**config.mk**
```make
export PLATFORM = ihp-sg13g2
export DESIGN_NAME = id_char_gen
export DESIGN_NICKNAME = d
export VERILOG_FILES = /design/src/rtl/id_char_gen.sv
export SDC_FILE = /design/constraint.sdc
export NUM_CORES = 1
export LEC_CHECK = 0
export ABC_AREA = 1
export BUFFER_PORTS_ARGS = -buffer_cell sg13g2_buf_4
export CORE_ASPECT_RATIO = 1.75
export CORE_MARGIN = 25
export CORE_UTILIZATION = 29
export DETAILED_ROUTE_END_ITERATION = 8
export GPL_TIMING_DRIVEN = 1
export PLACE_DENSITY_LB_ADDON = 0.2
export SYNTH_ARGS = -nofsm -noshare
export SYNTH_HDL_FRONTEND = slang
export SYNTH_SLANG_ARGS = --single-unit
```
**constraint.sdc**
```tcl
create_clock -name clk -period 1.85 [get_ports clk]
set_input_delay 0.0925 -clock clk [delete_from_list [all_inputs] [get_ports clk]]
set_output_delay 0.0925 -clock clk [all_outputs]
set_load 0.01 [all_outputs]
```
**src/rtl/id_char_gen.sv**
```systemverilog
// id_char_gen
// Builds one identifier as an ASCII character stream. The stream is a run of
// letters followed by the decimal digits of a binary number. It feeds the
// identifier recognizer, either as a stimulus source or to produce
// auto-named tokens.
//
// Ports:
//   clk         rising-edge clock
//   rst_n       asynchronous active-low reset; aborts a frame with no done
//   start       frame request, looked at only while idle
//   alpha_base  first letter (A-Z or a-z)
//   alpha_len   letter count, 1..MAX_ALPHA
//   number      unsigned value emitted in decimal after the letters
//   char        current ASCII character (8'h00 when nothing is offered)
//   char_valid  char is offered to the consumer
//   char_ready  consumer takes char when char_valid && char_ready
//   busy        a frame is in progress
//   done        one-cycle pulse after the last character is taken
//   err         one-cycle pulse when a start request is rejected

module id_char_gen #(
    parameter int MAX_ALPHA = 8,
    parameter int NUM_W     = 16,
    parameter int DIGITS    = 5
) (
    input  logic                           clk,
    input  logic                           rst_n,
    input  logic                           start,
    input  logic [7:0]                     alpha_base,
    input  logic [$clog2(MAX_ALPHA+1)-1:0] alpha_len,
    input  logic [NUM_W-1:0]               number,
    output logic [7:0]                     char,
    output logic                           char_valid,
    input  logic                           char_ready,
    output logic                           busy,
    output logic                           done,
    output logic                           err
);

    localparam int AL_W  = $clog2(MAX_ALPHA + 1);
    localparam int BCD_W = 4 * DIGITS;
    localparam int CNT_W = $clog2(NUM_W + 1);
    localparam int DIG_W = (DIGITS > 1) ? $clog2(DIGITS) : 1;

    localparam logic [AL_W-1:0]  MAX_LEN  = AL_W'(MAX_ALPHA);
    localparam logic [CNT_W-1:0] CONV_END = CNT_W'(NUM_W);

    typedef enum logic [2:0] {
        IDLE,
        CONV,
        ALPHA,
        DIGIT,
        FIN
    } state_t;

    state_t             state_q, state_d;
    logic [7:0]         base_q, base_d;
    logic [AL_W-1:0]    len_q, len_d;
    logic [NUM_W-1:0]   num_q, num_d;
    logic [BCD_W-1:0]   bcd_q, bcd_d;
    logic [CNT_W-1:0]   conv_cnt_q, conv_cnt_d;
    logic [AL_W-1:0]    alpha_cnt_q, alpha_cnt_d;
    logic [DIG_W-1:0]   dig_idx_q, dig_idx_d;
    logic [7:0]         char_q, char_d;
    logic               char_valid_q, char_valid_d;
    logic               busy_q, busy_d;
    logic               done_q, done_d;
    logic               err_q, err_d;

    logic [BCD_W-1:0]   bcd_adj;
    logic [DIG_W-1:0]   msd_idx;
    logic               beat;
    logic               start_ok;

    function automatic logic is_letter(input logic [7:0] c);
        return ((c >= "A") && (c <= "Z")) || ((c >= "a") && (c <= "z"));
    endfunction

    // Next letter with the case kept: 'z' wraps to 'a', 'Z' wraps to 'A'.
    function automatic logic [7:0] next_letter(input logic [7:0] c);
        logic [7:0] r;
        if (c == "z") begin
            r = "a";
        end else if (c == "Z") begin
            r = "A";
        end else begin
            r = c + 8'd1;
        end
        return r;
    endfunction

    function automatic logic [3:0] nibble_at(input logic [BCD_W-1:0] v,
                                             input logic [DIG_W-1:0] idx);
        logic [3:0] r;
        r = '0;
        for (int i = 0; i < DIGITS; i++) begin
            if (idx == DIG_W'(i)) begin
                r = v[4*i +: 4];
            end
        end
        return r;
    endfunction

    // Double-dabble correction step. Each BCD nibble of 5 or more gets 3
    // added so that the following left shift carries correctly into the
    // next decimal digit.
    always_comb begin
        bcd_adj = bcd_q;
        for (int i = 0; i < DIGITS; i++) begin
            if (bcd_q[4*i +: 4] >= 4'd5) begin
                bcd_adj[4*i +: 4] = bcd_q[4*i +: 4] + 4'd3;
            end
        end
    end

    // Finds the highest non-zero BCD digit. Later loop iterations win, so
    // this leading-zero skip lands on the most significant one. A value of
    // zero falls back to digit 0, so a lone '0' is still emitted.
    always_comb begin
        msd_idx = '0;
        for (int i = 0; i < DIGITS; i++) begin
            if (bcd_q[4*i +: 4] != 4'd0) begin
                msd_idx = DIG_W'(i);
            end
        end
    end

    assign beat     = char_valid_q && char_ready;
    assign start_ok = (alpha_len != '0) && (alpha_len <= MAX_LEN) && is_letter(alpha_base);

    // Next-state logic and registered output logic.
    // The character register always holds the value on offer. On each
    // accepted beat it loads the following character directly, so
    // char_valid stays high across the frame at full throughput and char
    // stays put while the consumer stalls. CONV runs NUM_W shift cycles and
    // then spends one more cycle loading the first letter. As a result the
    // first char_valid appears NUM_W+1 edges after the start edge.
    always_comb begin
        state_d      = state_q;
        base_d       = base_q;
        len_d        = len_q;
        num_d        = num_q;
        bcd_d        = bcd_q;
        conv_cnt_d   = conv_cnt_q;
        alpha_cnt_d  = alpha_cnt_q;
        dig_idx_d    = dig_idx_q;
        char_d       = char_q;
        char_valid_d = char_valid_q;
        busy_d       = busy_q;
        done_d       = 1'b0;
        err_d        = 1'b0;

        case (state_q)
            IDLE: begin
                if (start) begin
                    if (start_ok) begin
                        base_d     = alpha_base;
                        len_d      = alpha_len;
                        num_d      = number;
                        bcd_d      = '0;
                        conv_cnt_d = '0;
                        busy_d     = 1'b1;
                        state_d    = CONV;
                    end else begin
                        err_d = 1'b1;
                    end
                end
            end

            CONV: begin
                if (conv_cnt_q != CONV_END) begin
                    bcd_d      = {bcd_adj[BCD_W-2:0], num_q[NUM_W-1]};
                    num_d      = {num_q[NUM_W-2:0], 1'b0};
                    conv_cnt_d = conv_cnt_q + CNT_W'(1);
                end else begin
                    char_d       = base_q;
                    char_valid_d = 1'b1;
                    alpha_cnt_d  = AL_W'(1);
                    state_d      = ALPHA;
                end
            end

            ALPHA: begin
                if (beat) begin
                    if (alpha_cnt_q == len_q) begin
                        char_d    = 8'h30 + {4'h0, nibble_at(bcd_q, msd_idx)};
                        dig_idx_d = msd_idx;
                        state_d   = DIGIT;
                    end else begin
                        char_d      = next_letter(char_q);
                        alpha_cnt_d = alpha_cnt_q + AL_W'(1);
                    end
                end
            end

            DIGIT: begin
                if (beat) begin
                    if (dig_idx_q == '0) begin
                        char_d       = 8'h00;
                        char_valid_d = 1'b0;
                        done_d       = 1'b1;
                        state_d      = FIN;
                    end else begin
                        dig_idx_d = dig_idx_q - DIG_W'(1);
                        char_d    = 8'h30 + {4'h0, nibble_at(bcd_q, dig_idx_q - DIG_W'(1))};
                    end
                end
            end

            FIN: begin
                busy_d  = 1'b0;
                state_d = IDLE;
            end

            default: begin
                state_d = IDLE;
            end
        endcase
    end

    // State and datapath registers. Reset drops everything at once, which
    // also abandons any frame in flight without a done pulse.
    always_ff @(posedge clk or negedge rst_n) begin
        if (!rst_n) begin
            state_q      <= IDLE;
            base_q       <= '0;
            len_q        <= '0;
            num_q        <= '0;
            bcd_q        <= '0;
            conv_cnt_q   <= '0;
            alpha_cnt_q  <= '0;
            dig_idx_q    <= '0;
            char_q       <= '0;
            char_valid_q <= 1'b0;
            busy_q       <= 1'b0;
            done_q       <= 1'b0;
            err_q        <= 1'b0;
        end else begin
            state_q      <= state_d;
            base_q       <= base_d;
            len_q        <= len_d;
            num_q        <= num_d;
            bcd_q        <= bcd_d;
            conv_cnt_q   <= conv_cnt_d;
            alpha_cnt_q  <= alpha_cnt_d;
            dig_idx_q    <= dig_idx_d;
            char_q       <= char_d;
            char_valid_q <= char_valid_d;
            busy_q       <= busy_d;
            done_q       <= done_d;
            err_q        <= err_d;
        end
    end

    assign char       = char_q;
    assign char_valid = char_valid_q;
    assign busy       = busy_q;
    assign done       = done_q;
    assign err        = err_q;

endmodule

```
Word-level counts from Yosys, hierarchy flattened
Index checks and enable logic that the tools add are counted.
- add/subtract/negate cells: 11
- multipliers: 0
- divide/modulo/power cells: 0
- magnitude comparators: 10
- equality and inequality tests: 26
- shift-type cells: 0
- mux-type cells: 75
- bitwise gates (word level): 0
- reductions and logical operators: 29
- operator list (cell ; number):
    4-bit two-way mux ; 23
    20-bit two-way mux ; 3
    16-bit two-way mux ; 3
    8-bit two-way mux ; 6
    3-bit two-way mux ; 15
    20-bit one-hot mux with 2 select lines ; 1
    16-bit one-hot mux with 2 select lines ; 1
    8-bit one-hot mux with 3 select lines ; 1
    4-bit by 3-bit greater-or-equal comparator with 1-bit output (second input constant) ; 5
    2-bit inequality test (second input constant) ; 10
    4-bit nonzero test ; 5
    3-bit by 2-bit equality test with 1-bit output (second input constant) ; 6
    4-bit by 2-bit adder with 4-bit output (second input constant) ; 4
    8-bit by 7-bit equality test with 1-bit output (second input constant) ; 2
    8-bit by 7-bit greater-or-equal comparator with 1-bit output (second input constant) ; 2
    8-bit by 7-bit less-or-equal comparator with 1-bit output (second input constant) ; 2
    4-bit AND reduction ; 4
    5-bit two-way mux ; 3
    6-bit by 4-bit adder with 7-bit output (first input constant) ; 2
    3-bit logical NOT ; 4
    1-bit two-way mux ; 12
    3-bit one-hot mux with 4 select lines ; 1
    5-bit one-hot mux with 2 select lines ; 1
    2-bit nonzero test ; 5
    20 further kinds ; 30
- register bits: 75
- latch bits: 0
- memory bits (writable): 0
- ROM bits: 0
- output and inout port bits: 12
- logic and storage cells: 164
- memories kept: 0

Longest topological paths before layout
Gate-level depths: netlist of run 1.
- depth in word-level cells: 18
- mapped depth: 13
- mapped depth without buffers: 11

Worst setup path before layout of run 1
No wires, ideal clock.
- kind: reg2reg
- start: reg state_q[1]
- end: reg alpha_cnt_q[1]
- setup time: 0.128 ns
- data arrival time: 0.991 ns
- setup slack: 0.731 ns
- cell stages (with the launch flop): 9
- cell sequence: dfrbpq_1 -> inv_4 -> nor2_2 -> inv_4 -> nor2_2 -> nor2_2 -> nor3_2 -> nand3_1 -> o21ai_1
- longest elaborated chain between the ends: 3
- RTL lines (what ; line ; RTL):
    start, declared ; 56 ; state_t state_q, state_d;
    start signal, assigned ; 239 ; state_q <= state_d;
    3-bit by 2-bit equality test with 1-bit output or 3-bit by 1-bit equality test with 1-bit output (tied branches) ; 153 ; case (state_q)
    2-bit inequality test (no line) or 2-bit nonzero test (tied branches) ; - ;
    4-bit AND reduction (no line) ; - ;
    end signal, assigned ; 245 ; alpha_cnt_q <= alpha_cnt_d;
    end, declared ; 62 ; logic [AL_W-1:0] alpha_cnt_q, alpha_cnt_d;
Parallel ways exist; a longest one is shown, timed or not.
A chain may end at the register's enable or synchronous reset.

Worst setup path after layout of run 1
- start: reg state_q[0]
- end: reg bcd_q[3]
- longest elaborated chain between the ends: 3
- RTL lines (what ; line ; RTL):
    3-bit by 1-bit equality test with 1-bit output or 3-bit logical NOT (tied branches) ; 153 ;
    2-bit inequality test (no line) or 2-bit nonzero test (tied branches) ; - ;
    4-bit AND reduction (no line) ; - ;
    end signal, assigned ; 229 ; bcd_q <= '0;
    end signal, assigned ; 243 ; bcd_q <= bcd_d;
    end, declared ; 60 ; logic [BCD_W-1:0] bcd_q, bcd_d;
Parallel ways exist; a longest one is shown, timed or not.

==> results of run 1 <==
## through the flow
| stage | total power (W) | hold WS, ns |
|---|---|---|
| finish | 0.00753 | 0.0476 |
| floorplan | 0.00499 | 0.189 |
| global route | 0.00801 | 0.0476 |
| global placement | 0.00566 | 0.277 |
| detailed placement | 0.00569 | 0.279 |
| CTS | 0.00759 | 0.0330 |
## report_power, final
group          switching, W  internal [W]
logic               0.00144      0.000920
registers          0.000307       0.00301
clock network      0.000550       0.00130
## cell type report
class / instances / area, um^2 / share of cell area, %
timing repair buffer: 96 / 1140 / 11.7
sequential: 75 / 3670 / 37.4
multi-input combinational: 444 / 3770 / 38.4
clock inverter: 5 / 27.2 / 0.277
clock buffer: 17 / 749 / 7.63
inverter: 77 / 450 / 4.58
## kinds of logic (layout without fill, tap and decap cells)
family,after synthesis,after routing,share of synthesized area [%]
xor+xnor,8,8,1.42
simple gates,332,332,32.8
flops,75,75,44.9
buf+inv,98,195,8.92
compound gates,104,104,12.0
## sequential cells by signal (all words and copies together), names as in the netlist
| signal | cells |
|---|---|
| alpha_cnt_q | 4 |
| base_q | 8 |
| bcd_q | 20 |
| busy | 1 |
| char | 8 |
| char_valid | 1 |
| conv_cnt_q | 5 |
| dig_idx_q | 3 |
| done | 1 |
| err | 1 |
| len_q | 4 |
| num_q | 16 |
| state_q | 3 |
## worst max-delay path by stage
| stage | depth (start not counted) | slack (ns) | start | to |
|---|---|---|---|---|
| floorplan | 8 | 0.73 | state_q[1]$_DFFE_PN0P_ | alpha_cnt_q[1]$_DFFE_PN0P_ |
| detailed placement | 10 | 0.38 | state_q[0]$_DFFE_PN0P_ | bcd_q[3]$_DFFE_PN0P_ |
| global placement | 9 | 0.42 | state_q[0]$_DFFE_PN0P_ | num_q[3]$_DFFE_PN0P_ |
| global route | 13 | 0.23 | alpha_base[2] | bcd_q[8]$_DFFE_PN0P_ |
| finish | 10 | 0.37 | state_q[0]$_DFFE_PN0P_ | bcd_q[3]$_DFFE_PN0P_ |
| CTS | 10 | 0.35 | state_q[0]$_DFFE_PN0P_ | bcd_q[3]$_DFFE_PN0P_ |
## cell usage after synthesis (5+ instances only)
cell      number  area, um^2
nor2b_1       13         118
o21ai_1       56         508
nand2_1      150        1090
inv_1         70         381
inv_4          5        54.4
buf_4          5        72.6
a22oi_1       11         119
buf_1          6        43.5
nand3_1       20         181
nor2_1        68         494
a21oi_1       33         299
buf_8          5         118
buf_2          5        45.4
nand2b_1      40         363
nor3_1        21         191
xnor2_1        7         102
dfrbpq_1      75        3670
## critical path, delay by kind of cell, from the launching register on
family | cells | cell delay (ns)
and+or+nand+nor | 6 | 0.66
buffers and inverters | 4 | 0.43
DFF | 1 | 0.27
## what timing repair did
item / in CTS / in global routing
hold endpoints to repair: 14 / 0
hold buffers: 13 / 0
setup buffers: 0 / 0
## per-layer routing
metal | global-route usage [%] | routed length [um]
Metal5 | 0 | 0
Metal4 | 0.0837 | 831
Metal3 | 7.23 | 6960
Metal2 | 14.2 | 9960
==> key figures, run 1 <==
Status
  – Outcome: finished with violations
  – Failing checks: fanout limit

GRT
  – Initial antenna violation count: 0
  – First-pass GRT wire length: 28000 um
  – Vias in the first global route: between 4000 and 5000
  – Pin count of the biggest net entering global routing: 17
  – Overflow after GRT: 0
  – Total Routing Usage GR: 5.19%

Power and ir drop
  – PwrDens: ~770 mW/mm^2
  – Leakage power: 1170 nW
  – Max IR drop VDD: 24.5 mV

Synth
  – Syn_nets: ~650
  – Distinct cells, synth: 27
  – Seq/Total Area, Yosys: 44.9%
  – Synth Warn #: 1
  – Synth Flop Type: dfrbpq_1
  – Syn_area_per_cell: 13.3 um^2
  – Mapped cell area: 0.00818 mm^2
  – Cells after Synth: roughly 620
  – Register bit total from synthesis: 75

Routing
  – Detail-routed via count per cell: 5.90
  – Avg WL per Cell: around 25 um
  – Drt pass-1 iters: 4
  – DR iter-0 viols: between 200 and 250
  – Drt drc: 0
  – Final wirelength: around 18000 um
  – Antenna violation net count after detailed routing: 0
  – Via count of the routed design: between 4000 and 5000

STA
  – Final setup fails: 0
  – Worst slew margin: 87.8%
  – Tightest Pin Transition: around 0.3 ns
  – Final worst setup slack: 0.374 ns
  – Final worst-path cycle share: 79.8%
  – Final TNS setup: 0 ns
  – Max-slew violation count: 0
  – Clock Skew: 0.00450 ns
  – Final Hold Viols: 0
  – RSZ-0062 raised after global routing: false
  – Minimum clock period: ~1.5 ns
  – Pins over their fanout limit: 1
  – Fmax: 0.677 GHz

Floorplan
  – Row count: 58
  – Core box area: ~0.028 mm^2
  – Die W: 177 um
  – Die height: approximately 270 um
  – Starting density of the core: 29.5%
  – I/O pins: 44
  – Die area: about 0.048 mm^2
  – Tap cell count: 0

Layout
  – Diodes inserted: 0
  – Most frequent cells in the layout: nand2_1 (150), inv_1 (75), dfrbpq_1 (75), nor2_1 (68), o21ai_1 (56)
  – Fraction of layout cells with a size suffix above 1: 11.2%
  – Final Util: between 30% and 40%
  – Fillers: 1832
  – Final std cells w/o fill: ~700
  – Final instance area: 0.00982 mm^2
  – Nets@finish: 743
  – Commonest non-fill, non-tap cell in the layout: nand2_1
  – Area grow syn2layout: 20.1%

Critical path
  – Crit path arrival time: 1.65 ns
  – CP max stage delay: 0.27 ns
  – R2r setup slk: between 0.3 and 0.4 ns
  – CP startpoint kind: register
  – CP max-delay cell: dfrbpq_1
  – RR Endpoint: bcd_q[3]$_DFFE_PN0P_
  – Worst reg-to-reg path cell count: 10
  – Crit Path Class: reg -> reg
  – CP Max Fanout: 8
  – Critical Path Most Common Cell: nand2_1
  – Crit-path cells: inv_1, nor2_1, nand2_2, inv_4, nand2_2, nand2_1, buf_8, buf_2, nand2_1, nand2_1
  – Critical Path RT: 2.03 ns
  – RR Startpoint: state_q[0]$_DFFE_PN0P_
  – Crit end category: register

Worst hold path
  – Hold WC Path Type: in -> reg
  – End of the worst hold path: done$_DFF_PN0_
  – Hold Path Cell Cnt: 3
  – Min-delay src: char_ready

Clock network
  – Clock buffer depth: 2
  – Clock Latency Late Sink: slightly below 0.3 ns
  – Clk slew on worst S/H paths: around 0.030 ns
  – # resized after CTS: 0
  – Root buf cell: buf_8
  – CTS tree: done
  – CTS Buf Count: 17
  – CTS Sinks: 75
  – H-tree levels: 4

Placement
  – Placed cells: between 600 and 700
  – Port Buffers: 43
  – Final GP Congestion: 0.523
  – Placed cell areas: between 0.008 and 0.009 mm^2
  – Pre-CTS WS: roughly 0.38 ns
  – Hpwl dp: 14400 um

Flow run
  – Max_cap viols: 0
Power figures use the tool's default switching activity.
==> run 2: changes to the inputs <==
==> constraint.sdc (replaced) <==
create_clock -name clk -period 1.19 [get_ports clk]
set_input_delay 0.0595 -clock clk [delete_from_list [all_inputs] [get_ports clk]]
set_output_delay 0.0595 -clock clk [all_outputs]
set_load 0.01 [all_outputs]
==> key figures, run 2 (synthesis results as in run 1) <==
Clock network
  – Clock buffer depth: 2 (unchanged)
  – CTS tree: done (unchanged)
  – CTS Sinks: 75 (unchanged)
  – CTS Buf Count: 17 (unchanged)
  – H-tree levels: 4 (unchanged)
  – Clock Latency Late Sink: 0.30 ns (was 0.29 ns)
  – Clk slew on worst S/H paths: 0.03 ns (about the same)
  – Root buf cell: buf_8 (unchanged)

Floorplan
  – Core box area: 0.0277 mm^2 (unchanged)
  – I/O pins: 44 (unchanged)
  – Die height: 272 um (unchanged)
  – Row count: 58 (unchanged)
  – Tap cell count: 0 (unchanged)
  – Die area: 0.0481 mm^2 (unchanged)
  – Die W: 177 um (unchanged)
  – Starting density of the core: 29.5% (unchanged)

Placement
  – Port Buffers: 43 (unchanged)
  – Final GP Congestion: 0.525 (was 0.523)
  – Hpwl dp: 15200 um (was 14400 um)
  – Pre-CTS WS: -0.0281 ns (was 0.380 ns)
  – Placed cells: 763 (was 679)

Critical path
  – RR Startpoint: conv_cnt_q[4]$_DFFE_PN0P_ (was state_q[0]$_DFFE_PN0P_)
  – Crit-path cells: inv_4, nor2_2, nand3_1, nand2_2, nand3_1, buf_1, buf_1, a21oi_2, nor2b_2, a21oi_2 (was inv_1, nor2_1, nand2_2, inv_4, nand2_2, nand2_1, buf_8, buf_2, nand2_1, nand2_1)
  – CP Buf/Inv Count: 3 (was 4)
  – R2r setup slk: 0.02 ns (was 0.37 ns)
  – Crit end category: register (unchanged)
  – Critical Path RT: 1.36 ns (was 2.03 ns)
  – Worst reg-to-reg path cell count: 10 (unchanged)
  – CP max stage delay: 0.19 ns (was 0.27 ns)
  – RR Endpoint: char[2]$_DFFE_PN0P_ (was bcd_q[3]$_DFFE_PN0P_)
  – Crit path arrival time: 1.34 ns (was 1.65 ns)
  – Crit Path Class: reg -> reg (unchanged)
  – CP max-delay cell: dfrbpq_2 (was dfrbpq_1)
  – CP startpoint kind: register (unchanged)
  – CP Max Fanout: 5 (was 8)
  – CP delay by family, top: simple AND/OR/NAND/NOR gates (unchanged)

STA
  – Final setup fails: 0 (unchanged)
  – Final TNS setup: 0 ns (unchanged)
  – RSZ-0062 raised after global routing: true (was false)
  – Max-slew violation count: 0 (unchanged)
  – Worst slew margin: 90.7% (was 87.8%)
  – Final worst-path cycle share: 98.0% (was 79.8%)
  – Final worst setup slack: 0.0236 ns (was 0.374 ns)
  – Fmax: 0.857 GHz (was 0.677 GHz)
  – Minimum clock period: 1.17 ns (was 1.48 ns)
  – Pins over their fanout limit: 1 (unchanged)
  – Final Hold Viols: 0 (unchanged)
  – Clock Skew: 0.0116 ns (was 0.00450 ns)
  – Tightest Pin Transition: 0.234 ns (was 0.306 ns)

GRT
  – Initial antenna violation count: 0 (unchanged)
  – First-pass GRT wire length: 29200 um (was 28000 um)
  – Overflow after GRT: 0 (unchanged)
  – Total Routing Usage GR: 5.45% (was 5.19%)
  – Pin count of the biggest net entering global routing: 17 (unchanged)
  – Vias in the first global route: 4514 (was 4209)

Power and ir drop
  – Leakage power: 1100 nW (was 1170 nW)
  – Clock network power share: 22.2% (was 24.6%)
  – Internal power: 0.00902 W (was 0.00523 W)
  – Design Power: 0.0130 W (was 0.00753 W)
  – Max IR drop VDD: 29.6 mV (was 24.5 mV)
  – Comb power frac: 38.9% (was 31.4%)
  – P_sw: 0.00401 W (was 0.00230 W)
  – PwrDens: 1180 mW/mm^2 (was 767 mW/mm^2)
  – Seq pwr share: 38.8% (was 44.0%)
  – Net switching share of the total power: 30.7% (was 30.5%)

Status
  – Failing checks: fanout limit (unchanged)
  – Outcome: finished with violations (unchanged)

Routing
  – Via count of the routed design: 4668 (was 4211)
  – DR iter-0 viols: 256 (was 206)
  – Detail-routed via count per cell: 5.70 (was 5.90)
  – Avg WL per Cell: 23.4 um (was 24.9 um)
  – Antenna violation net count after detailed routing: 0 (unchanged)
  – Drt pass-1 iters: 4 (unchanged)
  – Drt drc: 0 (unchanged)
  – Final wirelength: 19200 um (was 17800 um)

Worst hold path
  – Hold Path Cell Cnt: 5 (was 3)
  – Min-delay src: number[9] (was char_ready)
  – Hold WC Path Type: in -> reg (unchanged)
  – End of the worst hold path: num_q[9]$_DFFE_PN0P_ (was done$_DFF_PN0_)

Layout
  – Most frequent cells in the layout: nand2_1 (139), buf_1 (104), inv_1 (71), dfrbpq_1 (69), o21ai_1 (56) (was nand2_1 (150), inv_1 (75), dfrbpq_1 (75), nor2_1 (68), o21ai_1 (56))
  – Final std cells w/o fill: 819 (was 714)
  – Diodes inserted: 0 (unchanged)
  – Commonest non-fill, non-tap cell in the layout: nand2_1 (unchanged)
  – Fraction of layout cells with a size suffix above 1: 19.8% (was 11.2%)
  – Number of flip-flops in the largest register: 20 (unchanged)
  – Footprint of the multi-input gates: 0.00391 mm^2 (was 0.00377 mm^2)
  – FF/Latch Area: 0.00369 mm^2 (was 0.00367 mm^2)
  – Reg with most FFs: bcd_q (unchanged)
  – Final Util: 39.9% (was 35.5%)
  – Area grow syn2layout: 35.0% (was 20.1%)
  – Biggest regs: bcd_q (20), num_q (16) (unchanged)
  – Nets@finish: 848 (was 743)
  – Fillers: 1793 (was 1832)

Flow run
  – Max_cap viols: 0 (unchanged)
## run 2: cell types whose count changed in the layout (fill, tap and decap cells not counted), moves of 12 or more
cell	previous run	this run
buf_1	38	104
buf_2	1	21
buf_8	2	14
nor2_1	68	54
nor2_2	4	18
## run 2: worst max-delay path by stage
stage	slack (ns)	depth (start not counted)	start	endpoint
after global routing	-0.08	10	conv_cnt_q[4]$_DFFE_PN0P_	char[1]$_DFFE_PN0P_
after global placement	-0.003	10	state_q[0]$_DFFE_PN0P_	bcd_q[6]$_DFFE_PN0P_
final	0.02	10	conv_cnt_q[4]$_DFFE_PN0P_	char[2]$_DFFE_PN0P_
after CTS	0.002	11	state_q[1]$_DFFE_PN0P_	bcd_q[11]$_DFFE_PN0P_
after floorplan	0.07	8	state_q[1]$_DFFE_PN0P_	alpha_cnt_q[1]$_DFFE_PN0P_
after detailed placement	-0.03	10	state_q[0]$_DFFE_PN0P_	bcd_q[10]$_DFFE_PN0P_
## run 2: layer usage
metal	vias to the layer above	global-route usage (%)	routed length, um
Metal4	2	0.335	825
Metal1	2432	-	-
Metal5	-	0	1
Metal3	129	7.50	7400
Metal2	2105	14.8	10900
## run 2: layout make-up
class,instances,share of cell area (%)
timing repair buffer,201,19.9
clock buffer,17,6.79
sequential,75,33.4
clock inverter,5,0.247
inverter,77,4.28
multi-input combinational,444,35.4
## run 2: worst reg2reg max path, stage by stage, from the launching register on
cell,delay [ns]
dfrbpq_2,0.19
inv_4,0.03
nor2_2,0.04
nand3_1,0.11
nand2_2,0.09
nand3_1,0.15
buf_1,0.10
buf_1,0.07
a21oi_2,0.07
nor2b_2,0.12
a21oi_2,0.07
## run 2: timing repair
item                                    in CTS  in global routing
pin swaps                                    2                 20
resized for setup                            5                 63
hold buffers                                14                  0
hold endpoints to repair                    15                  0
endpoints found under the setup margin      27                 59
setup buffers                                4                 18
## run 2: per-stage QoR
| step | hold WS (ns) | cell area [um^2] |
|---|---|---|
| global route | 0.0451 | 11000 |
| finish | 0.0655 | 11000 |
| detailed placement | 0.246 | 9630 |
| CTS | 0.0495 | 10700 |
| global placement | 0.243 | 9630 |
| floorplan | 0.156 | 8180 |
## run 2: power groups by stage
| stage | logic [W] | clock network [W] | registers [W] |
|---|---|---|---|
| floorplan | 0.00273 | 0 | 0.00502 |
| global placement | 0.00451 | 0 | 0.00506 |
| detailed placement | 0.00455 | 0 | 0.00506 |
| CTS | 0.00465 | 0.00294 | 0.00505 |
| global route | 0.00562 | 0.00306 | 0.00514 |
| finish | 0.00507 | 0.00290 | 0.00506 |
==> run 3: changes to the inputs <==
--- a/config.mk
+++ b/config.mk
@@ -6,11 +6,11 @@
 export NUM_CORES = 1
 export LEC_CHECK = 0
 export ABC_AREA = 1
-export BUFFER_PORTS_ARGS = -buffer_cell sg13g2_buf_4
 export CORE_ASPECT_RATIO = 1.75
 export CORE_MARGIN = 25
 export CORE_UTILIZATION = 29
 export DETAILED_ROUTE_END_ITERATION = 8
+export DONT_BUFFER_PORTS = 1
 export GPL_TIMING_DRIVEN = 1
 export PLACE_DENSITY_LB_ADDON = 0.2
 export SYNTH_ARGS = -nofsm -noshare
==> key figures, run 3 (synthesis results as in run 1) <==
Status
  – Outcome: finished with violations (unchanged)
  – Failing checks: fanout limit (unchanged)

Layout
  – Area grow syn2layout: 28.3% (was 35.0%)
  – Number of flip-flops in the largest register: 20 (unchanged)
  – Reg with most FFs: bcd_q (unchanged)
  – Commonest non-fill, non-tap cell in the layout: nand2_1 (unchanged)
  – Biggest regs: bcd_q (20), num_q (16) (unchanged)
  – Final instance area: 0.0105 mm^2 (was 0.0110 mm^2)
  – Nets@finish: 802 (was 848)
  – Fraction of layout cells with a size suffix above 1: 15.7% (was 19.8%)
  – Diodes inserted: 0 (unchanged)
  – Final Util: 37.9% (was 39.9%)
  – Most frequent cells in the layout: nand2_1 (137), buf_1 (98), inv_1 (71), dfrbpq_1 (65), nor2_1 (59) (was nand2_1 (139), buf_1 (104), inv_1 (71), dfrbpq_1 (69), o21ai_1 (56))

Floorplan
  – Die area: 0.0481 mm^2 (unchanged)
  – I/O pins: 44 (unchanged)
  – Tap cell count: 0 (unchanged)
  – Die height: 272 um (unchanged)
  – Row count: 58 (unchanged)
  – Starting density of the core: 29.5% (unchanged)
  – Core box area: 0.0277 mm^2 (unchanged)
  – Die W: 177 um (unchanged)

Clock network
  – Root buf cell: buf_8 (unchanged)
  – CTS Sinks: 75 (unchanged)
  – CTS tree: done (unchanged)
  – Clock Latency Late Sink: 0.30 ns (about the same)
  – CTS Buf Count: 17 (unchanged)
  – Clk slew on worst S/H paths: 0.03 ns (about the same)
  – H-tree levels: 4 (unchanged)
  – Clock buffer depth: 2 (unchanged)

STA
  – Pins over their fanout limit: 2 (was 1)
  – Minimum clock period: 1.15 ns (was 1.17 ns)
  – RSZ-0062 raised after global routing: true (unchanged)
  – Max-slew violation count: 0 (unchanged)
  – Final worst-path cycle share: 97.0% (was 98.0%)
  – Tightest Pin Transition: 0.274 ns (was 0.234 ns)
  – Fmax: 0.867 GHz (was 0.857 GHz)
  – Final Hold Viols: 0 (unchanged)
  – Final setup fails: 0 (unchanged)
  – Final hold slack: 0.0121 ns (was 0.0655 ns)
  – Worst slew margin: 89.1% (was 90.7%)
  – Clock Skew: 0.00853 ns (was 0.0116 ns)

Critical path
  – CP startpoint kind: register (unchanged)
  – CP max-delay cell: dfrbpq_2 (unchanged)
  – Crit-path cells: inv_4, buf_8, nand2_2, inv_4, nand2_2, buf_2, nand2_2, nor4_2, buf_2, nand3_1, nand2_1 (was inv_4, nor2_2, nand3_1, nand2_2, nand3_1, buf_1, buf_1, a21oi_2, nor2b_2, a21oi_2)
  – CP Max Fanout: 5 (unchanged)
  – RR Startpoint: state_q[1]$_DFFE_PN0P_ (was conv_cnt_q[4]$_DFFE_PN0P_)
  – Crit end category: register (unchanged)
  – Crit Path Class: reg -> reg (unchanged)
  – Critical Path RT: 1.37 ns (was 1.36 ns)
  – RR Endpoint: state_q[1]$_DFFE_PN0P_ (was char[2]$_DFFE_PN0P_)
  – Critical Path Most Common Cell: nand2_2
  – R2r setup slk: 0.04 ns (was 0.02 ns)
  – Worst reg-to-reg path cell count: 11 (was 10)
  – CP Buf/Inv Count: 5 (was 3)
  – CP delay by family, top: simple AND/OR/NAND/NOR gates (unchanged)
  – Crit path arrival time: 1.33 ns (was 1.34 ns)
  – CP max stage delay: 0.21 ns (was 0.19 ns)

Placement
  – Hpwl dp: 14000 um (was 15200 um)
  – Final GP Congestion: 0.516 (was 0.525)
  – Placed cell areas: 0.00876 mm^2 (was 0.00963 mm^2)
  – Port Buffers: 0 (was 43)

Power and ir drop
  – PwrDens: 1230 mW/mm^2 (was 1180 mW/mm^2)
  – Clock network power share: 22.4% (was 22.2%)
  – P_sw: 0.00395 W (was 0.00401 W)
  – Net switching share of the total power: 30.6% (was 30.7%)
  – Max IR drop VDD: 24.5 mV (was 29.6 mV)
  – Internal power: 0.00896 W (was 0.00902 W)
  – Comb power frac: 38.0% (was 38.9%)
  – Seq pwr share: 39.6% (was 38.8%)
  – Leakage power: 1130 nW (was 1100 nW)

Routing
  – Drt pass-1 iters: 4 (unchanged)
  – DR iter-0 viols: 169 (was 256)
  – Via count of the routed design: 4387 (was 4668)
  – Final wirelength: 18600 um (was 19200 um)
  – Drt drc: 0 (unchanged)
  – Avg WL per Cell: 24.1 um (was 23.4 um)
  – Antenna violation net count after detailed routing: 0 (unchanged)
  – Detail-routed via count per cell: 5.68 (was 5.70)

Worst hold path
  – Hold Path Cell Cnt: 4 (was 5)
  – Hold WC Path Type: in -> reg (unchanged)
  – End of the worst hold path: num_q[2]$_DFFE_PN0P_ (was num_q[9]$_DFFE_PN0P_)
  – Min-delay src: number[2] (was number[9])

Flow run
  – Max_cap viols: 0 (unchanged)

GRT
  – Total Routing Usage GR: 5.24% (was 5.45%)
  – GRT Max-Usage Layer: Metal2 (unchanged)
  – Metal2 Use GR: 14.0% (was 14.8%)
  – Initial antenna violation count: 0 (unchanged)
  – Pin count of the biggest net entering global routing: 49 (was 17)
  – Metal4 usage: 0.177% (was 0.335%)
  – Vias in the first global route: 4254 (was 4514)
  – First-pass GRT wire length: 28100 um (was 29200 um)
  – Routing usage on Metal3: 7.52% (was 7.50%)
  – Overflow after GRT: 0 (unchanged)
run 3: cell types whose count changed in the layout (fill, tap and decap cells not counted), moves of 2 or more:
cell and change:
dfrbpq_1 -4, nand2_2 +2, dlygate4sd3_1 +4, nand2_1 -2
buf_16 +2, nor4_1 -2, dfrbpq_2 +4, nor2_2 -5
nor4_2 +2, nor2_1 +5, buf_4 -45, buf_1 -6
run 3: how the worst max path moves through the flow:
stage	from	endpoint	slack, ns	depth (start not counted)
floorplan	state_q[1]$_DFFE_PN0P_	alpha_cnt_q[1]$_DFFE_PN0P_	0.07	8
global placement	state_q[1]$_DFFE_PN0P_	alpha_cnt_q[3]$_DFFE_PN0P_	-0.01	9
detailed placement	state_q[0]$_DFFE_PN0P_	alpha_cnt_q[1]$_DFFE_PN0P_	-0.06	9
CTS	state_q[0]$_DFFE_PN0P_	bcd_q[16]$_DFFE_PN0P_	-0.02	11
global route	state_q[1]$_DFFE_PN0P_	state_q[1]$_DFFE_PN0P_	-0.05	11
finish	state_q[1]$_DFFE_PN0P_	state_q[1]$_DFFE_PN0P_	0.04	11
run 3: tightest hold or removal path, stage by stage:
cell      delay, ns
nand2b_1       0.07
o21ai_1        0.04
nand2b_1       0.06
nand2_1        0.04
run 3: what timing repair did:
item,CTS,global route
endpoints found under the hold margin,44,47
resized for setup,6,71
pin swaps,3,28
setup buffers,3,30
hold buffers,17,2
endpoints found under the setup margin,24,64
run 3: per-layer routing:
metal	part of all wire, %	wire [um]	vias up
Metal5	0	0	-
Metal4	4.0	746	0
Metal3	40	7410	94
Metal2	56	10500	1949
Metal1	-	-	2344
run 3: power groups by stage:
stage                     combinational [W]  clock (W)  sequential [W]
final                               0.00490    0.00289         0.00512
after global routing                0.00546    0.00306         0.00520
after CTS                           0.00427    0.00295         0.00509
after detailed placement            0.00409          0         0.00512
after global placement              0.00406          0         0.00510
after floorplan                     0.00273          0         0.00502
run 3: layout make-up:
class,count,area (um^2)
inverter,77,468
sequential,75,3690
clock inverter,5,27.2
multi-input combinational,444,3920
fill,1830,17200
timing repair buffer,155,1630
clock buffer,17,749
run 3: per-stage QoR:
| stage | TNS (ns) | std cells | total power, W | setup slack, ns |
|---|---|---|---|---|
| 6_report | 0 | 773 | 0.0129 | 0.0360 |
| 3_5_place_dp | -0.277 | 697 | 0.00921 | -0.0633 |
| 5_1_grt | -0.718 | 773 | 0.0137 | -0.0482 |
| 3_3_place_gp | -0.0527 | 697 | 0.00916 | -0.0128 |
| 4_1_cts | -0.109 | 739 | 0.0123 | -0.0157 |
| 2_1_floorplan | 0 | 617 | 0.00775 | 0.0708 |
